==> src/rtl/dense_mem_pkg.sv <==
// Shared defaults and FSM state type for the dense-layer-2 weight memory.
package dense_mem_pkg;

    localparam int unsigned NUM_BANKS_DEF = 16;
    localparam int unsigned ADDR_W_DEF    = 8;
    localparam int unsigned DATA_W_DEF    = 32;

    typedef enum logic [1:0] {
        IDLE,
        LOAD,
        DONE
    } state_t;

endpackage

==> src/rtl/dense_l2_wload.sv <==
// Streams N_WORDS weight words into NUM_BANKS interleaved banks:
// word n lands in bank n mod NUM_BANKS at address n / NUM_BANKS.
module dense_l2_wload
    import dense_mem_pkg::*;
#(
    parameter int unsigned NUM_BANKS = NUM_BANKS_DEF,
    parameter int unsigned ADDR_W    = ADDR_W_DEF,
    parameter int unsigned DATA_W    = DATA_W_DEF,
    parameter int unsigned N_WORDS   = 4096
) (
    input  logic                 clk,
    input  logic                 rst,
    input  logic                 start,
    input  logic [DATA_W-1:0]    s_data,
    input  logic                 s_valid,
    input  logic                 s_last,
    output logic                 s_ready,
    output logic [NUM_BANKS-1:0] wr_en,
    output logic [ADDR_W-1:0]    wr_addr,
    output logic [DATA_W-1:0]    wr_data,
    output logic                 busy,
    output logic                 done,
    output logic                 err
);

    localparam int unsigned BANK_W = $clog2(NUM_BANKS);
    localparam int unsigned CNT_W  = $clog2(N_WORDS + 1);
    localparam int unsigned IDX_W  = BANK_W + ADDR_W;
    localparam logic [CNT_W-1:0] LAST_CNT = CNT_W'(N_WORDS - 1);

    state_t           state;
    logic [CNT_W-1:0] cnt;
    logic [IDX_W-1:0] idx;
    logic             accept;
    logic             final_word;

    // Counter low bits pick the bank, upper bits the address.
    assign idx        = IDX_W'(cnt);
    assign accept     = s_valid & s_ready;
    assign final_word = (cnt == LAST_CNT);

    always_ff @(posedge clk) begin
        if (rst) begin
            state   <= IDLE;
            cnt     <= '0;
            s_ready <= 1'b0;
            wr_en   <= '0;
            wr_addr <= '0;
            wr_data <= '0;
            busy    <= 1'b0;
            done    <= 1'b0;
            err     <= 1'b0;
        end else begin
            wr_en <= '0;
            case (state)
                IDLE: begin
                    if (start) begin
                        state   <= LOAD;
                        cnt     <= '0;
                        err     <= 1'b0;
                        s_ready <= 1'b1;
                        busy    <= 1'b1;
                    end
                end
                LOAD: begin
                    if (accept) begin
                        wr_en   <= NUM_BANKS'(1) << idx[BANK_W-1:0];
                        wr_addr <= idx[IDX_W-1:BANK_W];
                        wr_data <= s_data;
                        cnt     <= cnt + 1'b1;
                        // Early s_last or a missing s_last on the final word is a framing error.
                        if (final_word || s_last) begin
                            state   <= DONE;
                            s_ready <= 1'b0;
                            done    <= 1'b1;
                            err     <= ~(final_word & s_last);
                        end
                    end
                end
                DONE: begin
                    state <= IDLE;
                    done  <= 1'b0;
                    busy  <= 1'b0;
                end
                default: state <= IDLE;
            endcase
        end
    end

endmodule
==> config.mk <==
export PLATFORM = ihp-sg13g2
export DESIGN_NAME = dense_l2_wload
export DESIGN_NICKNAME = d
export VERILOG_FILES = /design/src/rtl/dense_mem_pkg.sv /design/src/rtl/dense_l2_wload.sv
export SDC_FILE = /design/constraint.sdc
export NUM_CORES = 1
export LEC_CHECK = 0
export BUFFER_PORTS_ARGS = -buffer_cell sg13g2_buf_2
export CORE_MARGIN = 22
export CORE_UTILIZATION = 38
export CTS_BUF_LIST = sg13g2_buf_8
export CTS_CLUSTER_DIAMETER = 40
export CTS_CLUSTER_SIZE = 5
export DETAILED_ROUTE_END_ITERATION = 16
export HOLD_SLACK_MARGIN = 0.06
export SETUP_SLACK_MARGIN = 0.5
export SYNTH_ARGS = -nofsm -noshare
export SYNTH_HDL_FRONTEND = slang
export SYNTH_SLANG_ARGS = --single-unit
==> constraint.sdc <==
create_clock -name clk -period 1.45 [get_ports clk]
set_input_delay 0.0725 -clock clk [delete_from_list [all_inputs] [get_ports clk]]
set_output_delay 0.0725 -clock clk [all_outputs]
set_load 0.01 [all_outputs]
==> impl_metrics.csv, run 1 <==
group,metric,value,unit
timing,fin_crit,1.06,ns
grt,grt_pass1_vias,3236,
drt,dr.first_iter.drc_count,142,
floorplanning,rows,33,
clock_network,clk_pin_slew,0.03,ns
placement,hpwl,9710,um
pwr,intPower,3.87,mW
critical_path,path_class,"flip-flop to flip-flop",
critical_path,cp_slowest_cell,"dfrbpq_2",
timing,slew_headroom,0.912,
drt,wl_metal2,8230,um
drt,vias,3150,
floorplanning,dieWidth,170,um
pwr,combinationalPowerShare,0.070,
pwr,pwr-share-clk,0.305,
critical_path,start_kind,"flip-flop",
min_path,hold_end,"state[0]",
synth,synthDistinctLibCells,28,
grt,grt_pass1_wl,20500,um
critical_path,r2r_start,"cnt[3]",
job,drv_cap,0,
clock_network,clockRootBuffer,"buf_8",
critical_path,critical-path-max-stage-delay,0.19,ns
timing,setup_viol,0,
placement,placed_area,7490,um2
layout,drive_above_1_share,0.404,
floorplanning,nWellTaps,0,
layout,area_growth,59.8,%
critical_path,critPathCaptureType,"flip-flop",
drt,vias_per_cell,5.17,
clock_network,cts_max_level,4,
synth,ys_seq_elements,75,
placement,place.port_buffers,96,
drt,drc_errors,0,
timing,fanout_violations,1,
placement,pre_cts_ws,0.261,ns
synth,syn_area,6050,um2
synth,yosysTopAreaCell,"dfrbpq_1",
pwr,p_switching,0.690,mW
synth,yosysWarningCount,1,
floorplanning,pin_count,97,
timing,finalMaxSlewViolations,0,
drt,wl,14500,um
placement,place.gp.congestion,0.536,
timing,hold_viol_final,0,
drt,wl_per_cell,23.8,um
pwr,switching_share,0.151,
clock_network,cts_tree,"built",
critical_path,worst_r2r_endpoint,"cnt[12]",
status,status,"finished with violations",
min_path,min-delay-start,"start",
grt,grt_usage,0.0629,
grt,antenna_found_initial,0,
drt,metal4WireLength,285,um
grt,overflow,0,
floorplanning,dieArea,28900,um2
synth,seq_area_frac_synth,0.608,
synth,synth_area_leaders,"dfrbpq_1, nand2_1, a21oi_1",
pwr,pwr-share-seq,0.625,
grt,grt_max_degree,17,
critical_path,reg2reg_depth,6,
critical_path,cp_top_family,"simple AND/OR/NAND/NOR gates",
floorplanning,die_h,170,um
synth,syn-instance-count,341,
min_path,min_path_cells,3,
layout,finalInstanceArea,9660,um2
timing,rsz0062_at_grt,"yes",
synth,syn_avg_cell_area,17.7,um2
critical_path,path_buf_inv,2,
drt,drt_pass1_iterations,4,
critical_path,cp_cell_sequence,"and4_1 > buf_2 > buf_8 > and3_2 > nand4_1 > a21oi_1",
synth,synth_most_common_cell,"nand2_1",
timing,clock_skew,0.00814,ns
synth,yosysTopAreaCellShare,0.608,
timing,finalCritPeriodShare,0.731,
critical_path,cp_max_fo,6,
floorplanning,start_util,0.385,
drt,ant_nets,0,
layout,fillers,806,
min_path,holdCritPathClass,"input port to flip-flop",
pwr,vdd_drop_max,0.00843,V
pwr,pwr_density_cell,472,nW/um2
timing,setup_tns,0,ns
floorplanning,core_area,15700,um2
clock_network,cts_buffers,17,
pwr,p_leak,451,nW
critical_path,rrSetupSlack,0.39,ns
drt,route.metal3.wl,6000,um
timing,worst_slack,0.390,ns
synth,synthTopCellsByCount,"nand2_1, dfrbpq_1, a21oi_1",
clock_network,cts_max_path_buffers,2,
layout,antennaDiodeCount,0,
critical_path,required,1.55,ns
timing,tightest_slew,0.220,ns
status,violations,"fanout limit",
layout,nets,643,
synth,synth_ff_type,"dfrbpq_1",
clock_network,cts_sinks,75,
critical_path,arrival,1.16,ns
timing,fmax,943,MHz
clock_network,clkLatencyLatePin,0.23,ns
repair_timing:
action | 4_1_cts | 5_1_grt
endpoints found under the hold margin | 34 | 0
hold buffers | 33 | 0
gates resized for setup | 47 | 114
setup buffers | 24 | 11
pin swaps | 23 | 45
endpoints found under the setup margin | 68 | 69
cloned | 0 | 0
tightest hold or removal path, delay by kind of cell:
family | cells | cell delay [ns]
buffers and inverters | 2 | 0.13
AOI/OAI and AO/OA | 1 | 0.07
cell families (layout without fill, tap and decap cells):
| family | count (synthesis) | in the layout | share of synthesized area |
|---|---|---|---|
| compound gates | 67 | 67 | 0.105 |
| flops | 75 | 75 | 0.608 |
| mux | 5 | 5 | 0.0150 |
| simple gates | 165 | 165 | 0.229 |
| other cells | 1 | 75 | 0.00120 |
| buf+inv | 28 | 222 | 0.0417 |
routing by layer:
metal	share of wire	global-route usage	up-vias
Metal3	0.41	0.102	62
Metal5	0	0	-
Metal4	0.020	0.000631	0
Metal2	0.57	0.155	1422
Metal1	-	-	1666
power by group through the flow:
stage / clock, mW / combinational (mW) / sequential [mW]
5_1_grt: 1.50 / 0.344 / 2.85
3_3_place_gp: 0 / 0.172 / 2.87
3_5_place_dp: 0 / 0.174 / 2.87
6_report: 1.39 / 0.319 / 2.85
2_1_floorplan: 0 / 0.0906 / 2.87
4_1_cts: 1.43 / 0.256 / 2.85
layout make-up:
type,instances,area [um2],area share
Clock buffer,17,401,0.0415
Clock inverter,5,27.2,0.00282
Inverter,8,43.5,0.00451
Multi-Input combinational cell,237,2480,0.257
Sequential cell,75,3700,0.383
Tie cell,75,544,0.0564
Timing Repair Buffer,192,2460,0.255
worst max-delay path by stage:
| stage | start | end | slack, ns | depth (start not counted) |
|---|---|---|---|---|
| finish | cnt[3] | cnt[12] | 0.39 | 6 |
| CTS | cnt[2] | cnt[7] | 0.45 | 5 |
| global route | state[0] | cnt[10] | 0.35 | 6 |
| detailed placement | state[0] | wr_addr[7] | 0.26 | 6 |
| floorplan | cnt[0] | done | 0.38 | 7 |
| global placement | state[0] | wr_addr[7] | 0.27 | 6 |
registers in the layout (all words and copies together), names as in the netlist:
signal / cells
wr_en: 16
err: 1
wr_addr: 8
state: 2
s_ready: 1
cnt: 13
wr_data: 32
done: 1
busy: 1
layout by cell type (no fill, tap or decap), drive strengths merged, types with 4 or more instances in the layout:
cell	instances
a21o	4
a21oi	51
and2	11
and3	6
buf	176
dfrbpq	75
dlygate4sd3	33
inv	13
mux2	5
nand2	87
nand2b	7
nand3	6
nand4	10
nor2	18
nor3	5
nor4	4
o21ai	8
tiehi	75
stage by stage:
step,hold WS [ns],power [mW],utilization,std cells
finish,0.0786,4.56,0.616,609
detailed placement,0.247,3.04,0.478,519
CTS,0.0679,4.53,0.563,598
global placement,0.244,3.04,0.478,519
floorplan,0.178,2.96,-,415
global route,0.0678,4.69,0.616,609
Note: power is estimated with default switching activity, not from simulation.
==> run 2, diff against run 1 <==
==> constraint.sdc (replaced) <==
create_clock -name clk -period 1 [get_ports clk]
set_input_delay 0.05 -clock clk [delete_from_list [all_inputs] [get_ports clk]]
set_output_delay 0.05 -clock clk [all_outputs]
set_load 0.01 [all_outputs]
==> impl_metrics.csv, run 2 (synthesized netlist as in run 1, its figures left out) <==
group,metric,value,unit
status,status,"finished with violations",
status,violations,"fanout limit",
timing,rsz0062_at_grt,"yes",
timing,fmax,1000,MHz
timing,setup_viol,0,
drt,wl_per_cell,22.8,um
clock_network,cts_buffers,17,
floorplanning,start_util,0.385,
placement,placed_area,7960,um2
pwr,pwr-share-seq,0.605,
pwr,vdd_drop_max,0.0145,V
clock_network,cts_max_path_buffers,2,
layout,postLayoutCoreUtil,0.704,
layout,final-instance-count-excl-fill,701,
grt,grt_max_degree,17,
layout,largest_reg_flops,32,
critical_path,cp_max_fo,5,
placement,dp_cells,548,
grt,overflow,0,
layout,fillers,690,
timing,clock_skew,0.00764,ns
pwr,combinationalPowerShare,0.084,
critical_path,path_class,"flip-flop to flip-flop",
clock_network,holdBufCountCts,32,
grt,antenna_found_initial,0,
pwr,p_leak,398,nW
critical_path,path_buf_inv,2,
timing,fanout_violations,1,
floorplanning,dieWidth,170,um
layout,finalInstanceArea,11000,um2
placement,hpwl,10300,um
layout,drive_above_1_share,0.478,
layout,reg.largest.list,"wr_data: 32 flops, wr_en: 16 flops, cnt: 13 flops",
layout,nets,725,
pwr,pwr-share-clk,0.311,
floorplanning,dieArea,28900,um2
timing,tightest_slew,0.266,ns
drt,ant_nets,0,
clock_network,clockRootBuffer,"buf_8",
layout,regArea,3720,um2
critical_path,cp_slowest_cell,"and4_1",
critical_path,cp_cell_sequence,"and4_1 > buf_8 > and3_2 > buf_1 > nand4_1 > o21ai_1",
timing,finalCritPeriodShare,0.998,
grt,grt_pass1_vias,3451,
clock_network,clk_pin_slew,0.03,ns
layout,final_cell_mix,"buf_1, buf_2, nand2_2, tiehi, buf_8",
placement,place.gp.congestion,0.537,
critical_path,arrival,1.09,ns
pwr,switching_share,0.163,
drt,drt_pass1_iterations,4,
floorplanning,pin_count,97,
layout,layout_commonest_cell,"buf_1",
job,drv_cap,0,
min_path,holdCritPathClass,"input port to flip-flop",
layout,largest_register,"wr_data",
layout,area_growth,82.7,%
timing,finalMaxSlewViolations,0,
layout,antennaDiodeCount,0,
clock_network,clkLatencyLatePin,0.23,ns
floorplanning,core_area,15700,um2
pwr,p_switching,1.12,mW
drt,wl,16000,um
critical_path,start_kind,"flip-flop",
critical_path,critical-path-max-stage-delay,0.19,ns
grt,grt_usage,0.0719,
placement,place.port_buffers,96,
clock_network,cts_tree,"built",
pwr,power.total,6.84,mW
pwr,pwr_density_cell,619,nW/um2
floorplanning,die_h,170,um
critical_path,required,1.10,ns
timing,slew_headroom,0.894,
floorplanning,nWellTaps,0,
pwr,intPower,5.72,mW
timing,fin_crit,0.998,ns
critical_path,cp_top_family,"simple AND/OR/NAND/NOR gates",
clock_network,cts_max_level,4,
timing,setup_tns,0,ns
floorplanning,rows,33,
drt,dr.first_iter.drc_count,170,
timing,hold_viol_final,0,
drt,vias_per_cell,4.91,
grt,grt_pass1_wl,23100,um
critical_path,critPathCaptureType,"flip-flop",
drt,vias,3445,
clock_network,cts_sinks,75,
layout,multi_input_area,2780,um2
drt,drc_errors,0,
## run 2: cell count changes in the layout (fill, tap and decap cells not counted), moves of 10 or more
cell | before | now
a21oi_1 | 21 | 5
nand2_2 | 50 | 81
buf_1 | 33 | 101
inv_1 | 13 | 23
dfrbpq_2 | 12 | 25
a21oi_2 | 30 | 46
buf_2 | 104 | 88
dfrbpq_1 | 63 | 50
buf_8 | 26 | 62
nand2_1 | 37 | 6
## run 2: power groups by stage
stage	Clock, mW	Sequential [mW]	Combinational [mW]
after CTS	2.18	4.13	0.470
after global routing	2.30	4.13	0.615
final	2.13	4.14	0.574
after global placement	0	4.16	0.285
after floorplan	0	4.17	0.162
after detailed placement	0	4.16	0.290
## run 2: final timing paths
| path | startpoint | end | slack [ns] | cells after the start |
|---|---|---|---|---|
| min reg2reg | wr_data[5] | wr_data[5] | 0.31 | 2 |
| min | rst | wr_data[2] | 0.03 | 2 |
| max | cnt[2] | cnt[11] | 0.002 | 6 |
| max reg2reg | cnt[2] | cnt[11] | 0.002 | 6 |
## run 2: layout make-up
type,instances,share of cell area
clock inverter,15,0.00739
tie,75,0.0493
inverter,8,0.00394
sequential,75,0.337
multi-input combinational,237,0.251
clock buffer,17,0.0363
timing repair buffer,274,0.315
## run 2: per-layer routing
| metal | global-route usage | up-vias | wire (um) |
|---|---|---|---|
| Metal1 | - | 1846 | - |
| Metal2 | 0.193 | 1544 | 9250 |
| Metal3 | 0.105 | 55 | 6370 |
| Metal4 | 0 | 0 | 347 |
| Metal5 | 0 | - | 0 |
## run 2: timing repair
action | in CTS | in global routing
setup endpoints to repair | 135 | 135
resized for setup | 120 | 95
pin swaps | 42 | 58
endpoints found under the hold margin | 33 | 4
setup buffers | 65 | 24
## run 2: per-stage QoR
stage	hold slack, ns	worst slack [ns]
3_3_place_gp	0.223	-0.00402
2_1_floorplan	0.153	-0.0692
3_5_place_dp	0.225	-0.0339
6_report	0.0276	0.00221
4_1_cts	0.0172	0.0000701
5_1_grt	0.0174	-0.0706
==> run 3, diff against run 2 <==
--- a/config.mk
+++ b/config.mk
@@ -5,6 +5,7 @@
 export SDC_FILE = /design/constraint.sdc
 export NUM_CORES = 1
 export LEC_CHECK = 0
+export ABC_AREA = 1
 export BUFFER_PORTS_ARGS = -buffer_cell sg13g2_buf_2
 export CORE_MARGIN = 22
 export CORE_UTILIZATION = 38
==> impl_metrics.csv, run 3 <==
group,metric,value,unit
critical_path,path_class,"flip-flop to flip-flop",
floorplanning,dieWidth,167,um
synth,yosysWarningCount,1,
synth,syn_area,5790,um2
critical_path,cp_slowest_cell,"dfrbpq_2",
layout,reg.largest.list,"wr_data: 32 flops, wr_en: 16 flops, cnt: 13 flops",
pwr,pwr_density_cell,683,nW/um2
timing,fmax,876,MHz
critical_path,path_common_cell,"buf_1",
drt,wl,15000,um
pwr,p_leak,397,nW
floorplanning,rows,32,
timing,worst_slack,-0.141,ns
floorplanning,pin_count,97,
clock_network,holdBufCountCts,32,
synth,yosysTopAreaCell,"dfrbpq_1",
critical_path,required,1.09,ns
layout,fillers,689,
drt,vias_per_cell,4.95,
critical_path,arrival,1.23,ns
drt,drc_errors,0,
min_path,hold_end,"s_ready",
min_path,holdCritPathClass,"input port to flip-flop",
floorplanning,core_area,14900,um2
synth,yosysTopAreaCellShare,0.635,
synth,syn_avg_cell_area,17.4,um2
layout,largest_register,"wr_data",
critical_path,r2r_start,"state[1]",
synth,syn-instance-count,333,
critical_path,critical-path-max-stage-delay,0.18,ns
critical_path,crit_start,"state[1]",
timing,finalMaxSlewViolations,0,
drt,ant_nets,0,
status,violations,"fanout limit, setup timing",
timing,tightest_slew,0.225,ns
critical_path,rrSetupSlack,-0.14,ns
critical_path,start_kind,"flip-flop",
timing,rsz0062_at_grt,"yes",
clock_network,cts_max_path_buffers,2,
synth,seq_area_frac_synth,0.635,
timing,clock_skew,0.00695,ns
grt,grt_pass1_vias,3177,
floorplanning,dieArea,28000,um2
timing,fin_crit,1.14,ns
drt,wl_per_cell,22.6,um
grt,grt_pass1_wl,21300,um
synth,synthDistinctLibCells,22,
placement,place.port_buffers,96,
pwr,vdd_drop_max,0.0273,V
synth,ys_seq_elements,75,
grt,grt_max_degree,17,
synth,synth_most_common_cell,"dfrbpq_1",
layout,nets,690,
synth,synth_area_leaders,"dfrbpq_1, a21oi_1, o21ai_1",
placement,place.gp.congestion,0.568,
floorplanning,start_util,0.389,
timing,finalCritPeriodShare,1.14,
floorplanning,die_h,167,um
grt,antenna_found_initial,0,
layout,antennaDiodeCount,0,
layout,layout_commonest_cell,"buf_1",
timing,fanout_violations,1,
layout,largest_reg_flops,32,
min_path,min-delay-start,"rst",
clock_network,clkLatencyLatePin,0.22,ns
critical_path,reg2reg_depth,11,
timing,hold_viol_final,0,
timing,setup_tns,-4.74,ns
grt,overflow,0,
drt,dr.first_iter.drc_count,166,
drt,vias,3293,
synth,synthTopCellsByCount,"dfrbpq_1, inv_1, a21oi_1",
clock_network,clockRootBuffer,"buf_8",
clock_network,cts_sinks,75,
layout,drive_above_1_share,0.347,
critical_path,cp_max_fo,7,
timing,slew_headroom,0.910,
synth,synth_ff_type,"dfrbpq_1",
job,drv_cap,0,
clock_network,cts_tree,"built",
critical_path,worst_r2r_endpoint,"wr_data[31]",
placement,hpwl,9560,um
layout,postLayoutCoreUtil,0.674,
critical_path,cp_cell_sequence,"inv_2 > nand2_2 > nor2_2 > buf_1 > buf_1 > buf_1 > buf_2 > buf_8 > buf_16 > o21ai_1 > a21oi_1",
min_path,min_path_cells,2,
clock_network,cts_buffers,17,
layout,final_cell_mix,"buf_1, buf_2, tiehi, inv_1, buf_8",
critical_path,critPathCaptureType,"flip-flop",
clock_network,clk_pin_slew,0.03,ns
clock_network,cts_max_level,4,
layout,area_growth,73.1,%
status,status,"finished with violations",
drt,drt_pass1_iterations,4,
grt,grt_usage,0.0678,
floorplanning,nWellTaps,0,
timing,setup_viol,66,
run 3: cell count changes in the layout (fill, tap and decap cells not counted), sizes merged, moves of 9 or more:
cell / previous run / this run
nand2: 87 / 21
inv: 23 / 72
nand4: 10 / 0
o21ai: 8 / 47
buf: 259 / 231
and2: 11 / 2
run 3: worst max path at each step:
stage / endpoint / slack [ns] / depth (start not counted)
floorplan: cnt[9] / -0.02 / 13
global placement: wr_data[26] / -0.07 / 8
detailed placement: wr_data[11] / -0.09 / 7
CTS: cnt[9] / -0.06 / 13
global route: wr_data[11] / -0.22 / 11
finish: wr_data[31] / -0.14 / 11
run 3: cell families (layout without fill, tap and decap cells):
kind of cell | after synthesis | in the layout | synth area share
flops | 75 | 75 | 0.635
other cells | 1 | 75 | 0.00125
buf+inv | 77 | 335 | 0.0875
compound gates | 99 | 99 | 0.155
simple gates | 81 | 81 | 0.121
run 3: cell type report:
class                      instances  area, um2  share of cell area
timing repair buffer             246       3080               0.307
sequential                        75       3730               0.373
clock inverter                    14       76.2             0.00761
inverter                          58        345              0.0344
tie                               75        544              0.0543
multi-input combinational        180       1840               0.184
clock buffer                      17        401              0.0400
run 3: critical path, delay by kind of cell, from the launching register on:
| kind | cells | cell delay [ns] |
|---|---|---|
| AOI/OAI and AO/OA | 2 | 0.15 |
| and+or+nand+nor | 2 | 0.16 |
| buffers and inverters | 7 | 0.51 |
| DFF | 1 | 0.18 |
run 3: repair_timing:
| action | 4_1_cts | 5_1_grt |
|---|---|---|
| hold endpoints to repair | 38 | 6 |
| setup buffers | 43 | 12 |
| pin swaps | 16 | 12 |
| setup endpoints to repair | 135 | 135 |
| cloned | 0 | 0 |
| gates resized for setup | 61 | 61 |
run 3: where the power goes:
part | total [mW] | internal [mW] | switching (mW)
clock network | 2.11 | 1.28 | 0.834
registers | 4.18 | 4.16 | 0.0287
logic | 0.548 | 0.294 | 0.254
total | 6.84 | 5.73 | 1.12
run 3: metrics by stage:
step / setup WS (ns) / hold WS (ns) / cells / power (mW) / instance area [um2]
after detailed placement: -0.0869 / 0.219 / 547 / 4.52 / 7700
final: -0.141 / 0.0234 / 665 / 6.84 / 10000
after CTS: -0.0580 / -0.00747 / 653 / 6.80 / 9500
after global placement: -0.0698 / 0.214 / 547 / 4.52 / 7700
after global routing: -0.216 / 0.00388 / 665 / 7.06 / 10000
after floorplan: -0.0243 / 0.103 / 407 / 4.36 / 6480
run 3: metal layers:
metal | global-route usage | wire [um]
Metal4 | 0.000644 | 654
Metal3 | 0.102 | 5980
Metal2 | 0.178 | 8410
Metal5 | 0 | 0
